## config.mk

```make
export PLATFORM = asap7
export DESIGN_NAME = ram_access_unit
export DESIGN_NICKNAME = d
export VERILOG_FILES = /design/src/rtl/ram_access_unit.sv
export SDC_FILE = /design/constraint.sdc
export NUM_CORES = 1
export LEC_CHECK = 0
export ABC_CLOCK_PERIOD_IN_PS = 583
export BUFFER_PORTS_ARGS = -buffer_cell BUFx4_ASAP7_75t_R
export CORE_UTILIZATION = 60
export CORNER = TC
export DETAILED_ROUTE_END_ITERATION = 10
export GPL_TIMING_DRIVEN = 0
export HOLD_SLACK_MARGIN = 12.0
export PLACE_DENSITY = 0.9
export RECOVER_POWER = 25
export SYNTH_ARGS = -nofsm -noshare
export SYNTH_HDL_FRONTEND = slang
export SYNTH_SLANG_ARGS = --single-unit
```

## constraint.sdc

```tcl
# times in ps, capacitances in fF
create_clock -name clk -period 583 [get_ports clk]
set_input_delay 0 -clock clk [delete_from_list [all_inputs] [get_ports clk]]
set_output_delay 0 -clock clk [all_outputs]
set_load 5 [all_outputs]
```

## src/rtl/ram_access_unit.sv

```systemverilog
`timescale 1ns/1ps
// ram_access_unit
//
// Initiator for one port of a dual-port byte-enable RAM. Takes byte-addressed
// load/store requests, performs them as one or two word beats on the RAM port
// (two when the access straddles a word boundary), and returns sign/zero
// extended load data on the response channel.
//
// Handshakes: a transfer happens on a rising edge where valid and ready are
// both high. The request side is only ready in IDLE; the response side holds
// rsp_valid/rsp_rdata/rsp_err stable until rsp_ready is seen. Only one access
// is outstanding at a time.
//
// Ports
//   clk, reset_n            clock, synchronous active-low reset
//   req_valid/req_ready     request handshake
//   req_addr                byte address
//   req_wdata               store data, right-aligned
//   req_we                  1 = store, 0 = load
//   req_size                00 byte, 01 half, 10 word, 11 illegal
//   req_unsigned            1 = zero-extend loads
//   rsp_valid/rsp_ready     response handshake
//   rsp_rdata               extended load data (0 for stores and errors)
//   rsp_err                 access rejected
//   ram_addr/din/dout/en/we RAM port; ram_dout valid the cycle after ram_en
//   dbg_state               current FSM state, for checkers
module ram_access_unit #(
    parameter int RAM_DEPTH = 16384,
    parameter int COL_WIDTH = 8,
    parameter int COL_NUM   = 4,
    parameter int AW        = $clog2(RAM_DEPTH)
) (
    input  logic                          clk,
    input  logic                          reset_n,
    input  logic                          req_valid,
    output logic                          req_ready,
    input  logic [31:0]                   req_addr,
    input  logic [31:0]                   req_wdata,
    input  logic                          req_we,
    input  logic [1:0]                    req_size,
    input  logic                          req_unsigned,
    output logic                          rsp_valid,
    input  logic                          rsp_ready,
    output logic [31:0]                   rsp_rdata,
    output logic                          rsp_err,
    output logic [AW-1:0]                 ram_addr,
    output logic [COL_WIDTH*COL_NUM-1:0]  ram_din,
    input  logic [COL_WIDTH*COL_NUM-1:0]  ram_dout,
    output logic                          ram_en,
    output logic [COL_NUM-1:0]            ram_we,
    output logic [2:0]                    dbg_state
);

    typedef enum logic [2:0] {
        S_IDLE  = 3'd0,
        S_BEAT0 = 3'd1,
        S_BEAT1 = 3'd2,
        S_DATA  = 3'd3,
        S_RESP  = 3'd4
    } state_t;

    localparam logic [31:0]   DEPTH_U  = 32'(RAM_DEPTH);
    localparam logic [AW-1:0] WORD_ONE = AW'(1);

    state_t        state_q, state_d;
    logic [AW-1:0] word_q, word_d;
    logic [1:0]    off_q, off_d;
    logic [1:0]    size_q, size_d;
    logic          we_q, we_d;
    logic          uns_q, uns_d;
    logic          split_q, split_d;
    logic [31:0]   wdata_q, wdata_d;
    logic [31:0]   beat0_q, beat0_d;
    logic [31:0]   rsp_rdata_q, rsp_rdata_d;
    logic          rsp_err_q, rsp_err_d;

    // Request decode (only meaningful in IDLE)
    logic [2:0]    req_n;
    logic          req_split;
    logic          req_err;
    logic [31:0]   req_word;

    always_comb begin
        req_word = {2'b00, req_addr[31:2]};
        case (req_size)
            2'b00:   req_n = 3'd1;
            2'b01:   req_n = 3'd2;
            default: req_n = 3'd4;
        endcase
        req_split = ({1'b0, req_addr[1:0]} + req_n) > 3'd4;
        // The second beat must also be inside the RAM: addresses never wrap.
        req_err   = (req_size == 2'b11) ||
                    (req_word >= DEPTH_U) ||
                    (req_split && (req_word >= (DEPTH_U - 32'd1)));
    end

    // Store data and byte mask spread across two words: the low word is
    // beat 0, the high word is beat 1.
    logic [63:0] st_data;
    logic [7:0]  st_mask;
    logic [3:0]  size_mask;

    always_comb begin
        case (size_q)
            2'b00:   size_mask = 4'b0001;
            2'b01:   size_mask = 4'b0011;
            default: size_mask = 4'b1111;
        endcase
        st_data = {32'b0, wdata_q} << {off_q, 3'b000};
        st_mask = {4'b0000, size_mask} << off_q;
    end

    // Load result: the byte window starting at off inside {beat1, beat0}.
    // In DATA, ram_dout carries the last beat issued.
    logic [63:0] ld_raw;
    logic [31:0] ld_lo;
    logic [31:0] ld_result;

    always_comb begin
        ld_raw = split_q ? {ram_dout, beat0_q} : {32'b0, ram_dout};
        ld_lo  = 32'(ld_raw >> {off_q, 3'b000});
        case (size_q)
            2'b00:   ld_result = uns_q ? {24'b0, ld_lo[7:0]}
                                       : {{24{ld_lo[7]}}, ld_lo[7:0]};
            2'b01:   ld_result = uns_q ? {16'b0, ld_lo[15:0]}
                                       : {{16{ld_lo[15]}}, ld_lo[15:0]};
            default: ld_result = ld_lo;
        endcase
    end

    // Next state and outputs
    always_comb begin
        state_d     = state_q;
        word_d      = word_q;
        off_d       = off_q;
        size_d      = size_q;
        we_d        = we_q;
        uns_d       = uns_q;
        split_d     = split_q;
        wdata_d     = wdata_q;
        beat0_d     = beat0_q;
        rsp_rdata_d = rsp_rdata_q;
        rsp_err_d   = rsp_err_q;

        req_ready   = 1'b0;
        rsp_valid   = 1'b0;
        ram_en      = 1'b0;
        ram_addr    = '0;
        ram_din     = '0;
        ram_we      = '0;

        case (state_q)
            S_IDLE: begin
                // Held low during reset so nothing is seen as accepted.
                req_ready = reset_n;
                if (req_valid && req_ready) begin
                    word_d  = req_addr[AW+1:2];
                    off_d   = req_addr[1:0];
                    size_d  = req_size;
                    we_d    = req_we;
                    uns_d   = req_unsigned;
                    split_d = req_split;
                    wdata_d = req_wdata;
                    if (req_err) begin
                        rsp_err_d   = 1'b1;
                        rsp_rdata_d = 32'b0;
                        state_d     = S_RESP;
                    end else begin
                        state_d = S_BEAT0;
                    end
                end
            end

            S_BEAT0: begin
                ram_en   = 1'b1;
                ram_addr = word_q;
                if (we_q) begin
                    ram_din = st_data[31:0];
                    ram_we  = st_mask[3:0];
                end
                if (split_q) begin
                    state_d = S_BEAT1;
                end else if (we_q) begin
                    rsp_rdata_d = 32'b0;
                    rsp_err_d   = 1'b0;
                    state_d     = S_RESP;
                end else begin
                    state_d = S_DATA;
                end
            end

            S_BEAT1: begin
                ram_en   = 1'b1;
                ram_addr = word_q + WORD_ONE;
                if (we_q) begin
                    ram_din     = st_data[63:32];
                    ram_we      = st_mask[7:4];
                    rsp_rdata_d = 32'b0;
                    rsp_err_d   = 1'b0;
                    state_d     = S_RESP;
                end else begin
                    // Beat-0 read data is on ram_dout now.
                    beat0_d = ram_dout;
                    state_d = S_DATA;
                end
            end

            S_DATA: begin
                rsp_rdata_d = ld_result;
                rsp_err_d   = 1'b0;
                state_d     = S_RESP;
            end

            S_RESP: begin
                rsp_valid = 1'b1;
                if (rsp_ready) begin
                    rsp_rdata_d = 32'b0;
                    rsp_err_d   = 1'b0;
                    state_d     = S_IDLE;
                end
            end

            default: begin
                state_d = S_IDLE;
            end
        endcase
    end

    always_ff @(posedge clk) begin
        if (!reset_n) begin
            state_q     <= S_IDLE;
            word_q      <= '0;
            off_q       <= 2'b0;
            size_q      <= 2'b0;
            we_q        <= 1'b0;
            uns_q       <= 1'b0;
            split_q     <= 1'b0;
            wdata_q     <= 32'b0;
            beat0_q     <= 32'b0;
            rsp_rdata_q <= 32'b0;
            rsp_err_q   <= 1'b0;
        end else begin
            state_q     <= state_d;
            word_q      <= word_d;
            off_q       <= off_d;
            size_q      <= size_d;
            we_q        <= we_d;
            uns_q       <= uns_d;
            split_q     <= split_d;
            wdata_q     <= wdata_d;
            beat0_q     <= beat0_d;
            rsp_rdata_q <= rsp_rdata_d;
            rsp_err_q   <= rsp_err_d;
        end
    end

    assign rsp_rdata = rsp_rdata_q;
    assign rsp_err   = rsp_err_q;
    assign dbg_state = state_q;

endmodule

```

==> run_results.csv, run 1 <==
group,metric,value,unit
status,status,"finished clean",
yosys,syn_inst,977,
hold_path,whs_path_depth,5,
setup_path,worstPathArrival,482,ps
clock_network,cts_inserted_buffers,17,
routing,m3_length,2310,um
yosys,yosys.area_share.adder,0,%
timing,tightest_slew,83.7,ps
placed_design,dpl_worst_slack,212,ps
routing,wl_per_cell,2.88,um
timing,rsz0062_at_grt,"false",
timing,maxSlewHeadroom,73.8,%
global_routing,grt_pass1_vias,11900,
setup_path,worstSetupPathType,"flip-flop to primary output",
timing,period_share,82.7,%
timing,final.setup.tns,0,ps
floorplanning,ioPinCount,193,
layout,diodes,0,
setup_path,required,583,ps
yosys,synth-simple-area-share,24.0,%
floorplanning,dieWidth,15.7,um
timing,hold_viol,0,
pwr,p_seq_share,32.7,%
layout,syn2layout_area_growth,47.7,%
layout,drive_gt1_share,54.8,%
job,cap_violations,0,
global_routing,grt_pass1_wl,6050,um
routing,wl_m4,845,um
hold_path,hold_class,"input port to flip-flop",
setup_path,worst-path-max-fanout,7,
layout,fin_nets,1649,
setup_path,start_kind,"flip-flop",
setup_path,r2r_cells,10,
routing,routed_wl,4770,um
routing,ant_nets,0,
yosys,synthXorXnorAreaFrac,0,%
yosys,synth_comb_area_leader,"compound AO/OA/AOI/OAI gates",
timing,fin_ws,101,ps
clock_network,post-cts-setup-buffers,0,
floorplanning,die_h,15.7,um
global_routing,grt_usage,19.4,%
pwr,intPower,573,uW
clock_network,cts.path.max_buffers,2,
pwr,p_comb_share,31.5,%
yosys,synthFlopType,"DFFHQNx1",
clock_network,root_buffer,"BUFx4",
yosys,synth.net_count,1081,
routing,drtPass1Iterations,5,
floorplanning,dieArea,247,sq um
clock_network,cts_sinks,121,
yosys,ys_types,29,
routing,drt_iter0_markers,514,
placed_design,port-buffer-count,191,
yosys,netlist_area,113,sq um
pwr,p_leak,173,nW
global_routing,grt_overflow,0,
pwr,switching_share,30.4,%
pwr,switching_power,250,uW
placed_design,dp_hpwl,2500,um
pwr,peakVddDrop,0.00274,V
yosys,synth-seq-cells,121,
timing,setup_viol,0,
floorplanning,core_area,184,sq um
floorplanning,row_count,50,
layout,num-fill-cells,498,
placed_design,place.gp.congestion,0.614,
layout,multi_input_area,66.5,sq um
routing,routed-via-count,14100,
layout,fin_area,167,sq um
yosys,synth_compound_area_share,34.9,%
pwr,pwr-share-clk,35.8,%
layout,post-route-util,90.3,%
yosys,synth-seq-area-share,31.3,%
timing,max_freq,2.07,GHz
routing,drt-m2-wl,1100,um
clock_network,ctsHtreeMaxLevel,4,
timing,drv_slew,0,
yosys,postSynthAreaPerCell,0.115,sq um
routing,routed.top_layer,"M7",
yosys,yosys_warnings,1,
setup_path,cp-end-kind,"primary output",
placed_design,postPlaceCellArea,135,sq um
timing,period_needed,482,ps
yosys,async_flop_share,0,%
clock_network,cts_tree,"built",
floorplanning,initial_core_util,61.2,%
clock_network,clkLatencyLatePin,86,ps
routing,remaining_drc_errors,0,
clock_network,path_clk_slew,15,ps
layout,register_area,35.3,sq um
routing,avgViaCountPerCell,8.50,
global_routing,grt_max_degree,17,
pwr,powerDensity,4940,nW/um^2
timing,skew,5.82,ps
flip-flops by register name, indices dropped and copies added (netlist names):
signal / flops
word_q: 14
size_q: 2
rsp_err: 1
rsp_rdata: 32
beat0_q: 32
off_q: 2
dbg_state: 3
wdata_q: 32
we_q: 1
split_q: 1
uns_q: 1
power by group through the flow:
stage               registers, mW  clock network (mW)  logic (mW)
finish                      0.269               0.295       0.259
detailed placement          0.276                   0       0.201
global route                0.269               0.297       0.262
floorplan                   0.275                   0       0.154
CTS                         0.269               0.286       0.231
global placement            0.275                   0       0.200
routing by layer:
metal / up-vias / track usage (%)
M5: 25 / 9.67
M4: 623 / 6.86
M1: 4590 / -
M7: - / 0
M6: 4 / 0
M2: 6658 / 36.2
M3: 2170 / 41.7
logic make-up after synthesis:
group                  after synthesis
buffers and inverters              189
flip-flops                         121
AND/OR/NAND/NOR                    307
AO/OA/AOI/OAI                      360
cells in the mapped netlist, drive strengths merged, types with 18 or more instances:
library cell	instances	share of area, %
AND3	64	5.0
NAND2	110	8.5
OR3	28	2.2
AO21	123	9.5
OAI21	38	3.9
OA211	51	5.3
AO32	45	4.7
BUF	88	5.8
AND2	63	4.9
NOR2	18	1.4
OAI22	19	2.5
OA21	51	4.6
INV	101	4.0
DFFHQN	121	31
final timing paths:
kind | from | end | slack, ps
worst max register to register | split_q$_SDFFE_PN0P_ | rsp_rdata[19]$_SDFFE_PN0P_ | 187
worst min-delay path | ram_dout[2] | beat0_q[2]$_SDFFE_PN0P_ | 13
worst max-delay path | word_q[0]$_SDFFE_PN0P_ | ram_addr[12] | 101
worst min register to register | rsp_rdata[13]$_SDFFE_PN0P_ | rsp_rdata[13]$_SDFFE_PN0P_ | 52
cell type report:
type | count | area share (%)
repair buffers | 549 | 27.4
multi-input cells | 667 | 39.9
inverters | 101 | 2.65
clock buffers | 25 | 3.07
well taps | 100 | 1.75
clock inverters | 4 | 0.175
flip-flops and latches | 121 | 21.2
plain buffers | 88 | 3.92
stage by stage:
step	cells	hold WS (ps)	total power, mW
final	1655	12.6	0.823
after global routing	1655	12.3	0.828
after CTS	1559	-7.59	0.786
after detailed placement	1268	32.7	0.476
after global placement	1268	32.4	0.475
after floorplan	977	8.20	0.429
worst max-delay path: stages (launching register included):
cell      delay (ps)
DFFHQNx1          69
OR4x1             64
OR5x1             75
OR3x1             48
OR3x1             41
AO21x1            24
AND2x2            19
AO21x1            22
BUFx4             31
timing repair:
item                                   4_1_cts  5_1_grt
hold buffers                               262       96
endpoints found under the hold margin      120       81
resized for setup                            0        0
cells in the final DEF, fill, tap and decap left out:
cell type,n
BUFx2,446
BUFx4,192
AO21x1,123
DFFHQNx1,121
NAND2x1,110
INVx1,101
AND3x1,64
AND2x2,63
OA21x2,51
OA211x2,51
AO32x1,45
OAI21x1,38
OR3x1,28
OAI22x1,19
BUFx10,19
NOR2x1,18
AOI22x1,10
OR4x1,9
OR2x2,9
OA222x2,9
AO221x1,6
AND4x1,5
INVx3,4
AO33x2,3
AO22x1,2
AOI21x1,2
BUFx4f,2
BUFx24,2
OR5x1,1
AOI211x1,1
BUFx6f,1
Power figures use the tool's default switching activity.
==> run 2, diff against run 1 <==
Settings changed: ABC_CLOCK_PERIOD_IN_PS 583 to 410, CORE_UTILIZATION 60 to 51, PLACE_DENSITY 0.9 to 0.81.
Clock period 583 ps to 410 ps, I/O delays scaled along.
==> run_results.csv, run 2 (synthesis results as in run 1) <==
group,metric,value,unit
status,status,"finished, violations left",
status,violations,"setup timing",
setup_path,crit_chain,"OR4x1, OR5x1, OR3x1, OR3x1, AO21x1, AND2x2, AO21x1, BUFx6f",
layout,post-route-util,79.3,%
layout,final_common_cell,"BUFx2",
setup_path,worstPathArrival,412,ps
setup_path,startpoint,"word_q[1]$_SDFFE_PN0P_",
global_routing,busiest_layer,"M3",
routing,wl_per_cell,2.43,um
routing,avgViaCountPerCell,7.54,
layout,num-fill-cells,956,
timing,period_needed,412,ps
timing,max_freq,2.43,GHz
routing,remaining_drc_errors,0,
clock_network,cts_inserted_buffers,17,
setup_path,worst-path-max-fanout,3,
global_routing,grt_usage,15.6,%
clock_network,clkLatencyLatePin,85,ps
hold_path,hold_class,"input port to flip-flop",
pwr,p_leak,178,nW
timing,period_share,100,%
clock_network,root_buffer,"BUFx4",
clock_network,ctsHtreeMaxLevel,4,
timing,drv_slew,0,
routing,drtPass1Iterations,4,
setup_path,required,410,ps
pwr,powerDensity,6980,nW/um^2
placed_design,place.gp.congestion,0.680,
setup_path,r2r_setup_slack,19,ps
global_routing,grt.m4_usage,4.79,%
setup_path,slowest_delay,57,ps
setup_path,worstSetupPathType,"flip-flop to primary output",
timing,rsz0062_at_grt,"true",
layout,drive_gt1_share,56.0,%
placed_design,dp_hpwl,2560,um
timing,fin_ws,-1.51,ps
floorplanning,row_count,54,
routing,drt_iter0_markers,374,
clock_network,cts_sinks,121,
global_routing,grt_overflow,0,
routing,routed_wl,4150,um
timing,setup_viol,1,
clock_network,cts.path.max_buffers,2,
timing,final.setup.tns,-1.51,ps
routing,ant_nets,0,
layout,fin_nets,1688,
timing,hold_viol,0,
floorplanning,initial_core_util,52.3,%
floorplanning,dieWidth,16.9,um
global_routing,use_m2,31.5,%
timing,maxSlewHeadroom,72.6,%
layout,diodes,0,
clock_network,path_clk_slew,18,ps
setup_path,r2r_cells,10,
setup_path,endpoint,"ram_addr[12]",
global_routing,grt_max_degree,17,
setup_path,r2r-start,"split_q$_SDFFE_PN0P_",
clock_network,cts_tree,"built",
setup_path,start_kind,"flip-flop",
pwr,total_power,1.19,mW
setup_path,critPathSlowestCell,"DFFHQNx1",
floorplanning,dieArea,285,sq um
global_routing,grt_pass1_wl,5630,um
pwr,peakVddDrop,0.00318,V
timing,skew,4.68,ps
layout,final_cell_mix,"BUFx2, BUFx4, AO21x1, DFFHQNx1, NAND2x1",
layout,syn2layout_area_growth,51.8,%
floorplanning,core_area,216,sq um
timing,tightest_slew,87.7,ps
global_routing,grtUsagem3,33.7,%
floorplanning,die_h,16.9,um
placed_design,dpl_worst_slack,35.2,ps
job,cap_violations,0,
setup_path,r2r-end,"rsp_rdata[20]$_SDFFE_PN0P_",
placed_design,port-buffer-count,191,
routing,routed-via-count,12900,
floorplanning,ioPinCount,193,
global_routing,grt_pass1_vias,11300,
setup_path,cp-end-kind,"primary output",
==> run 2: cell count changes in the layout (fill, tap and decap cells not counted) <==
cell	change
BUFx2	+27
BUFx3	+10
INVx5	+3
BUFx10	-2
BUFx4	-2
BUFx6f	+2
CKINVDCx5p33	+2
INVx6	+2
AND3x1	-1
AND3x2	+1
BUFx24	+1
BUFx4f	-1
CKINVDCx6p67	+1
INVx3	-1
==> run 2: metal layers <==
layer	share of wire (%)	wire length, um	vias up
M7	0.31	13	-
M6	0.12	5	6
M5	6.3	261	16
M4	15	630	306
M3	50	2090	1434
M2	27	1140	6429
M1	-	-	4671
==> run 2: worst min path at each step <==
| stage | depth (start not counted) | to | start | slack [ps] |
|---|---|---|---|---|
| after floorplan | 1 | uns_q$_SDFFE_PN0P_ | req_unsigned | 8 |
| after global placement | 2 | wdata_q[14]$_SDFFE_PN0P_ | req_wdata[14] | 32 |
| after detailed placement | 2 | wdata_q[14]$_SDFFE_PN0P_ | req_wdata[14] | 33 |
| after CTS | 5 | wdata_q[4]$_SDFFE_PN0P_ | req_wdata[4] | -8 |
| after global routing | 6 | word_q[5]$_SDFFE_PN0P_ | req_addr[7] | 10 |
| final | 5 | beat0_q[18]$_SDFFE_PN0P_ | ram_dout[18] | 12 |
==> run 2: final cells by class <==
class                   instances  area [sq um]  share of cell area [%]
plain buffers                  88          6.53                    3.82
clock buffers                  21          4.88                    2.85
clock inverters                11          1.75                    1.02
inverters                     101          4.42                    2.58
multi-input cells             667          66.5                    38.8
flip-flops and latches        121          35.3                    20.6
well taps                     108          3.15                    1.84
repair buffers                588          48.7                    28.4
==> run 2: timing repair <==
action                     CTS  global route
pin swaps                    3             5
resized for setup            1             4
hold buffers               264           122
setup endpoints to repair    6            10
hold endpoints to repair   120            88
setup buffers                7             4
gates cloned                 0             0
==> run 2: power breakdown <==
group / leakage [nW] / internal, mW / switching [mW]
registers: 26.8 / 0.370 / 0.0110
clock network: 8.87 / 0.270 / 0.181
logic: 142 / 0.187 / 0.176
total: 178 / 0.826 / 0.368
==> run 2: critical path: cells and delay by family, from the launching register on <==
kind / cells / cell delay, ps
buffers and inverters: 1 / 21
AOI/OAI and AO/OA: 2 / 48
DFF: 1 / 57
and+or+nand+nor: 5 / 197
==> run 2: per-stage QoR <==
stage | area [sq um] | cells | hold slack (ps)
floorplan | 113 | 977 | 8.20
global placement | 135 | 1276 | 32.5
detailed placement | 135 | 1276 | 32.7
CTS | 162 | 1579 | -8.30
global route | 171 | 1705 | 10.5
finish | 171 | 1705 | 12.2
==> run 3, diff against run 2 <==
--- a/config.mk
+++ b/config.mk
@@ -7,5 +7,5 @@
 export LEC_CHECK = 0
-export ABC_CLOCK_PERIOD_IN_PS = 410
+export ABC_CLOCK_PERIOD_IN_PS = 490
 export BUFFER_PORTS_ARGS = -buffer_cell BUFx4_ASAP7_75t_R
-export CORE_UTILIZATION = 51
+export CORE_UTILIZATION = 60
 export CORNER = TC
@@ -14,3 +14,3 @@
 export HOLD_SLACK_MARGIN = 12.0
-export PLACE_DENSITY = 0.81
+export PLACE_DENSITY = 0.9
 export RECOVER_POWER = 25
==> constraint.sdc (replaced) <==
# times in ps, capacitances in fF
create_clock -name clk -period 490 [get_ports clk]
set_input_delay 24.5 -clock clk [delete_from_list [all_inputs] [get_ports clk]]
set_output_delay 24.5 -clock clk [all_outputs]
set_load 5 [all_outputs]
==> run_results.csv, run 3 (synthesis results as in run 1) <==
group,metric,value,unit
setup_path,r2r-end,"rsp_rdata[3]$_SDFFE_PN0P_",
pwr,powerDensity,6040,nW/um^2
placed_design,dpl_worst_slack,94.0,ps
floorplanning,die_h,15.7,um
hold_path,whs_path_depth,4,
hold_path,min_to,"split_q$_SDFFE_PN0P_",
timing,final.setup.tns,0,ps
setup_path,start_kind,"flip-flop",
routing,drtPass1Iterations,4,
pwr,total_power,949,uW
setup_path,r2r_setup_slack,106,ps
layout,num-fill-cells,699,
clock_network,path_clk_slew,15,ps
timing,max_freq,2.11,GHz
routing,wl_per_cell,2.53,um
setup_path,crit_chain,"OR4x2, OR5x1, OR3x1, OR3x1, AO21x1, AND2x2, AO21x1, BUFx4",
layout,final_cell_mix,"BUFx2, BUFx4, AO21x1, DFFHQNx1, NAND2x1",
setup_path,r2r-start,"split_q$_SDFFE_PN0P_",
timing,period_share,96.8,%
routing,ant_nets,0,
placed_design,port-buffer-count,191,
setup_path,required,466,ps
setup_path,slowest_delay,67,ps
hold_path,hold_class,"input port to flip-flop",
timing,period_needed,474,ps
timing,tightest_slew,83.6,ps
layout,syn2layout_area_growth,39.4,%
timing,rsz0062_at_grt,"false",
floorplanning,dieArea,247,sq um
timing,hold_viol,0,
routing,drt_iter0_markers,514,
clock_network,cts.path.max_buffers,2,
floorplanning,row_count,50,
placed_design,place.gp.congestion,0.614,
setup_path,r2r_cells,10,
global_routing,grt_pass1_vias,11400,
global_routing,grt_overflow,0,
status,status,"finished clean",
floorplanning,ioPinCount,193,
layout,drive_gt1_share,50.8,%
layout,final_common_cell,"BUFx2",
clock_network,ctsHtreeMaxLevel,4,
clock_network,root_buffer,"BUFx4",
routing,avgViaCountPerCell,7.96,
setup_path,critPathSlowestCell,"DFFHQNx1",
placed_design,dp_hpwl,2500,um
clock_network,cts_sinks,121,
hold_path,holdCritStartpoint,"req_addr[0]",
routing,remaining_drc_errors,0,
timing,setup_viol,0,
clock_network,clkLatencyLatePin,85,ps
pwr,peakVddDrop,0.00309,V
floorplanning,dieWidth,15.7,um
timing,maxSlewHeadroom,73.9,%
global_routing,grt_usage,18.8,%
clock_network,cts_tree,"built",
layout,diodes,0,
setup_path,worst-path-max-fanout,7,
global_routing,grt_pass1_wl,5850,um
floorplanning,core_area,184,sq um
routing,routed-via-count,12100,
pwr,p_leak,162,nW
layout,fin_nets,1520,
setup_path,worstSetupPathType,"flip-flop to primary output",
routing,routed_wl,3860,um
job,cap_violations,0,
timing,fin_ws,15.7,ps
clock_network,cts_inserted_buffers,17,
timing,skew,5.26,ps
floorplanning,initial_core_util,61.2,%
setup_path,cp-end-kind,"primary output",
timing,drv_slew,0,
global_routing,grt_max_degree,17,
setup_path,worstPathArrival,450,ps
run 3: per-stage QoR:
stage	std cells	instance area (sq um)	util, %	hold slack (ps)
2_1_floorplan	977	113	-	32.7
3_3_place_gp	1268	135	73.3	51.6
3_5_place_dp	1268	135	73.3	52.0
4_1_cts	1524	157	85.2	13.7
5_1_grt	1526	157	85.3	13.0
6_report	1526	157	85.3	15.1
run 3: what timing repair did:
action                                  in CTS  in global routing
setup buffers                                0                  2
hold buffers                               227                  0
endpoints found under the setup margin       0                  2
hold endpoints to repair                    98                  0
resized for setup                            0                  1
run 3: where the power goes:
part	total [mW]	internal, mW	leakage (nW)	switching, mW
Sequential	0.320	0.310	26.8	0.00958
Clock	0.345	0.219	7.96	0.126
Combinational	0.284	0.142	127	0.142
run 3: worst max-delay path: cells and delay by family, from the launching register on:
kind | cells | cell delay (ps)
flops | 1 | 67
simple gates | 5 | 219
compound gates | 2 | 45
buf+inv | 1 | 31
run 3: cell type report:
class	instances	area, sq um	share of cell area, %
plain buffers	88	6.53	4.15
clock buffers	25	5.12	3.25
clock inverters	4	0.292	0.185
inverters	101	4.42	2.81
multi-input cells	667	66.5	42.3
flip-flops and latches	121	35.3	22.4
well taps	100	2.92	1.85
repair buffers	420	36.2	23.0
run 3: worst max path at each step:
stage	to	slack (ps)	startpoint	cells past startpoint
5_1_grt	ram_addr[12]	7	word_q[0]$_SDFFE_PN0P_	8
4_1_cts	ram_addr[12]	3	word_q[0]$_SDFFE_PN0P_	8
6_report	ram_addr[12]	16	word_q[1]$_SDFFE_PN0P_	8
2_1_floorplan	ram_addr[12]	125	word_q[0]$_SDFFE_PN0P_	7
3_5_place_dp	ram_addr[12]	94	word_q[0]$_SDFFE_PN0P_	8
3_3_place_gp	ram_addr[12]	96	word_q[0]$_SDFFE_PN0P_	8
run 3: metal layers:
layer / vias to the layer above / share of wire (%) / wire length (um) / track usage [%]
M1: 4332 / - / - / -
M2: 6065 / 27 / 1030 / 36.7
M3: 1440 / 49 / 1900 / 40.2
M4: 306 / 17 / 641 / 6.32
M5: 2 / 7.5 / 290 / 8.23
M6: 0 / 0 / 0 / 0
M7: - / 0 / 0 / 0
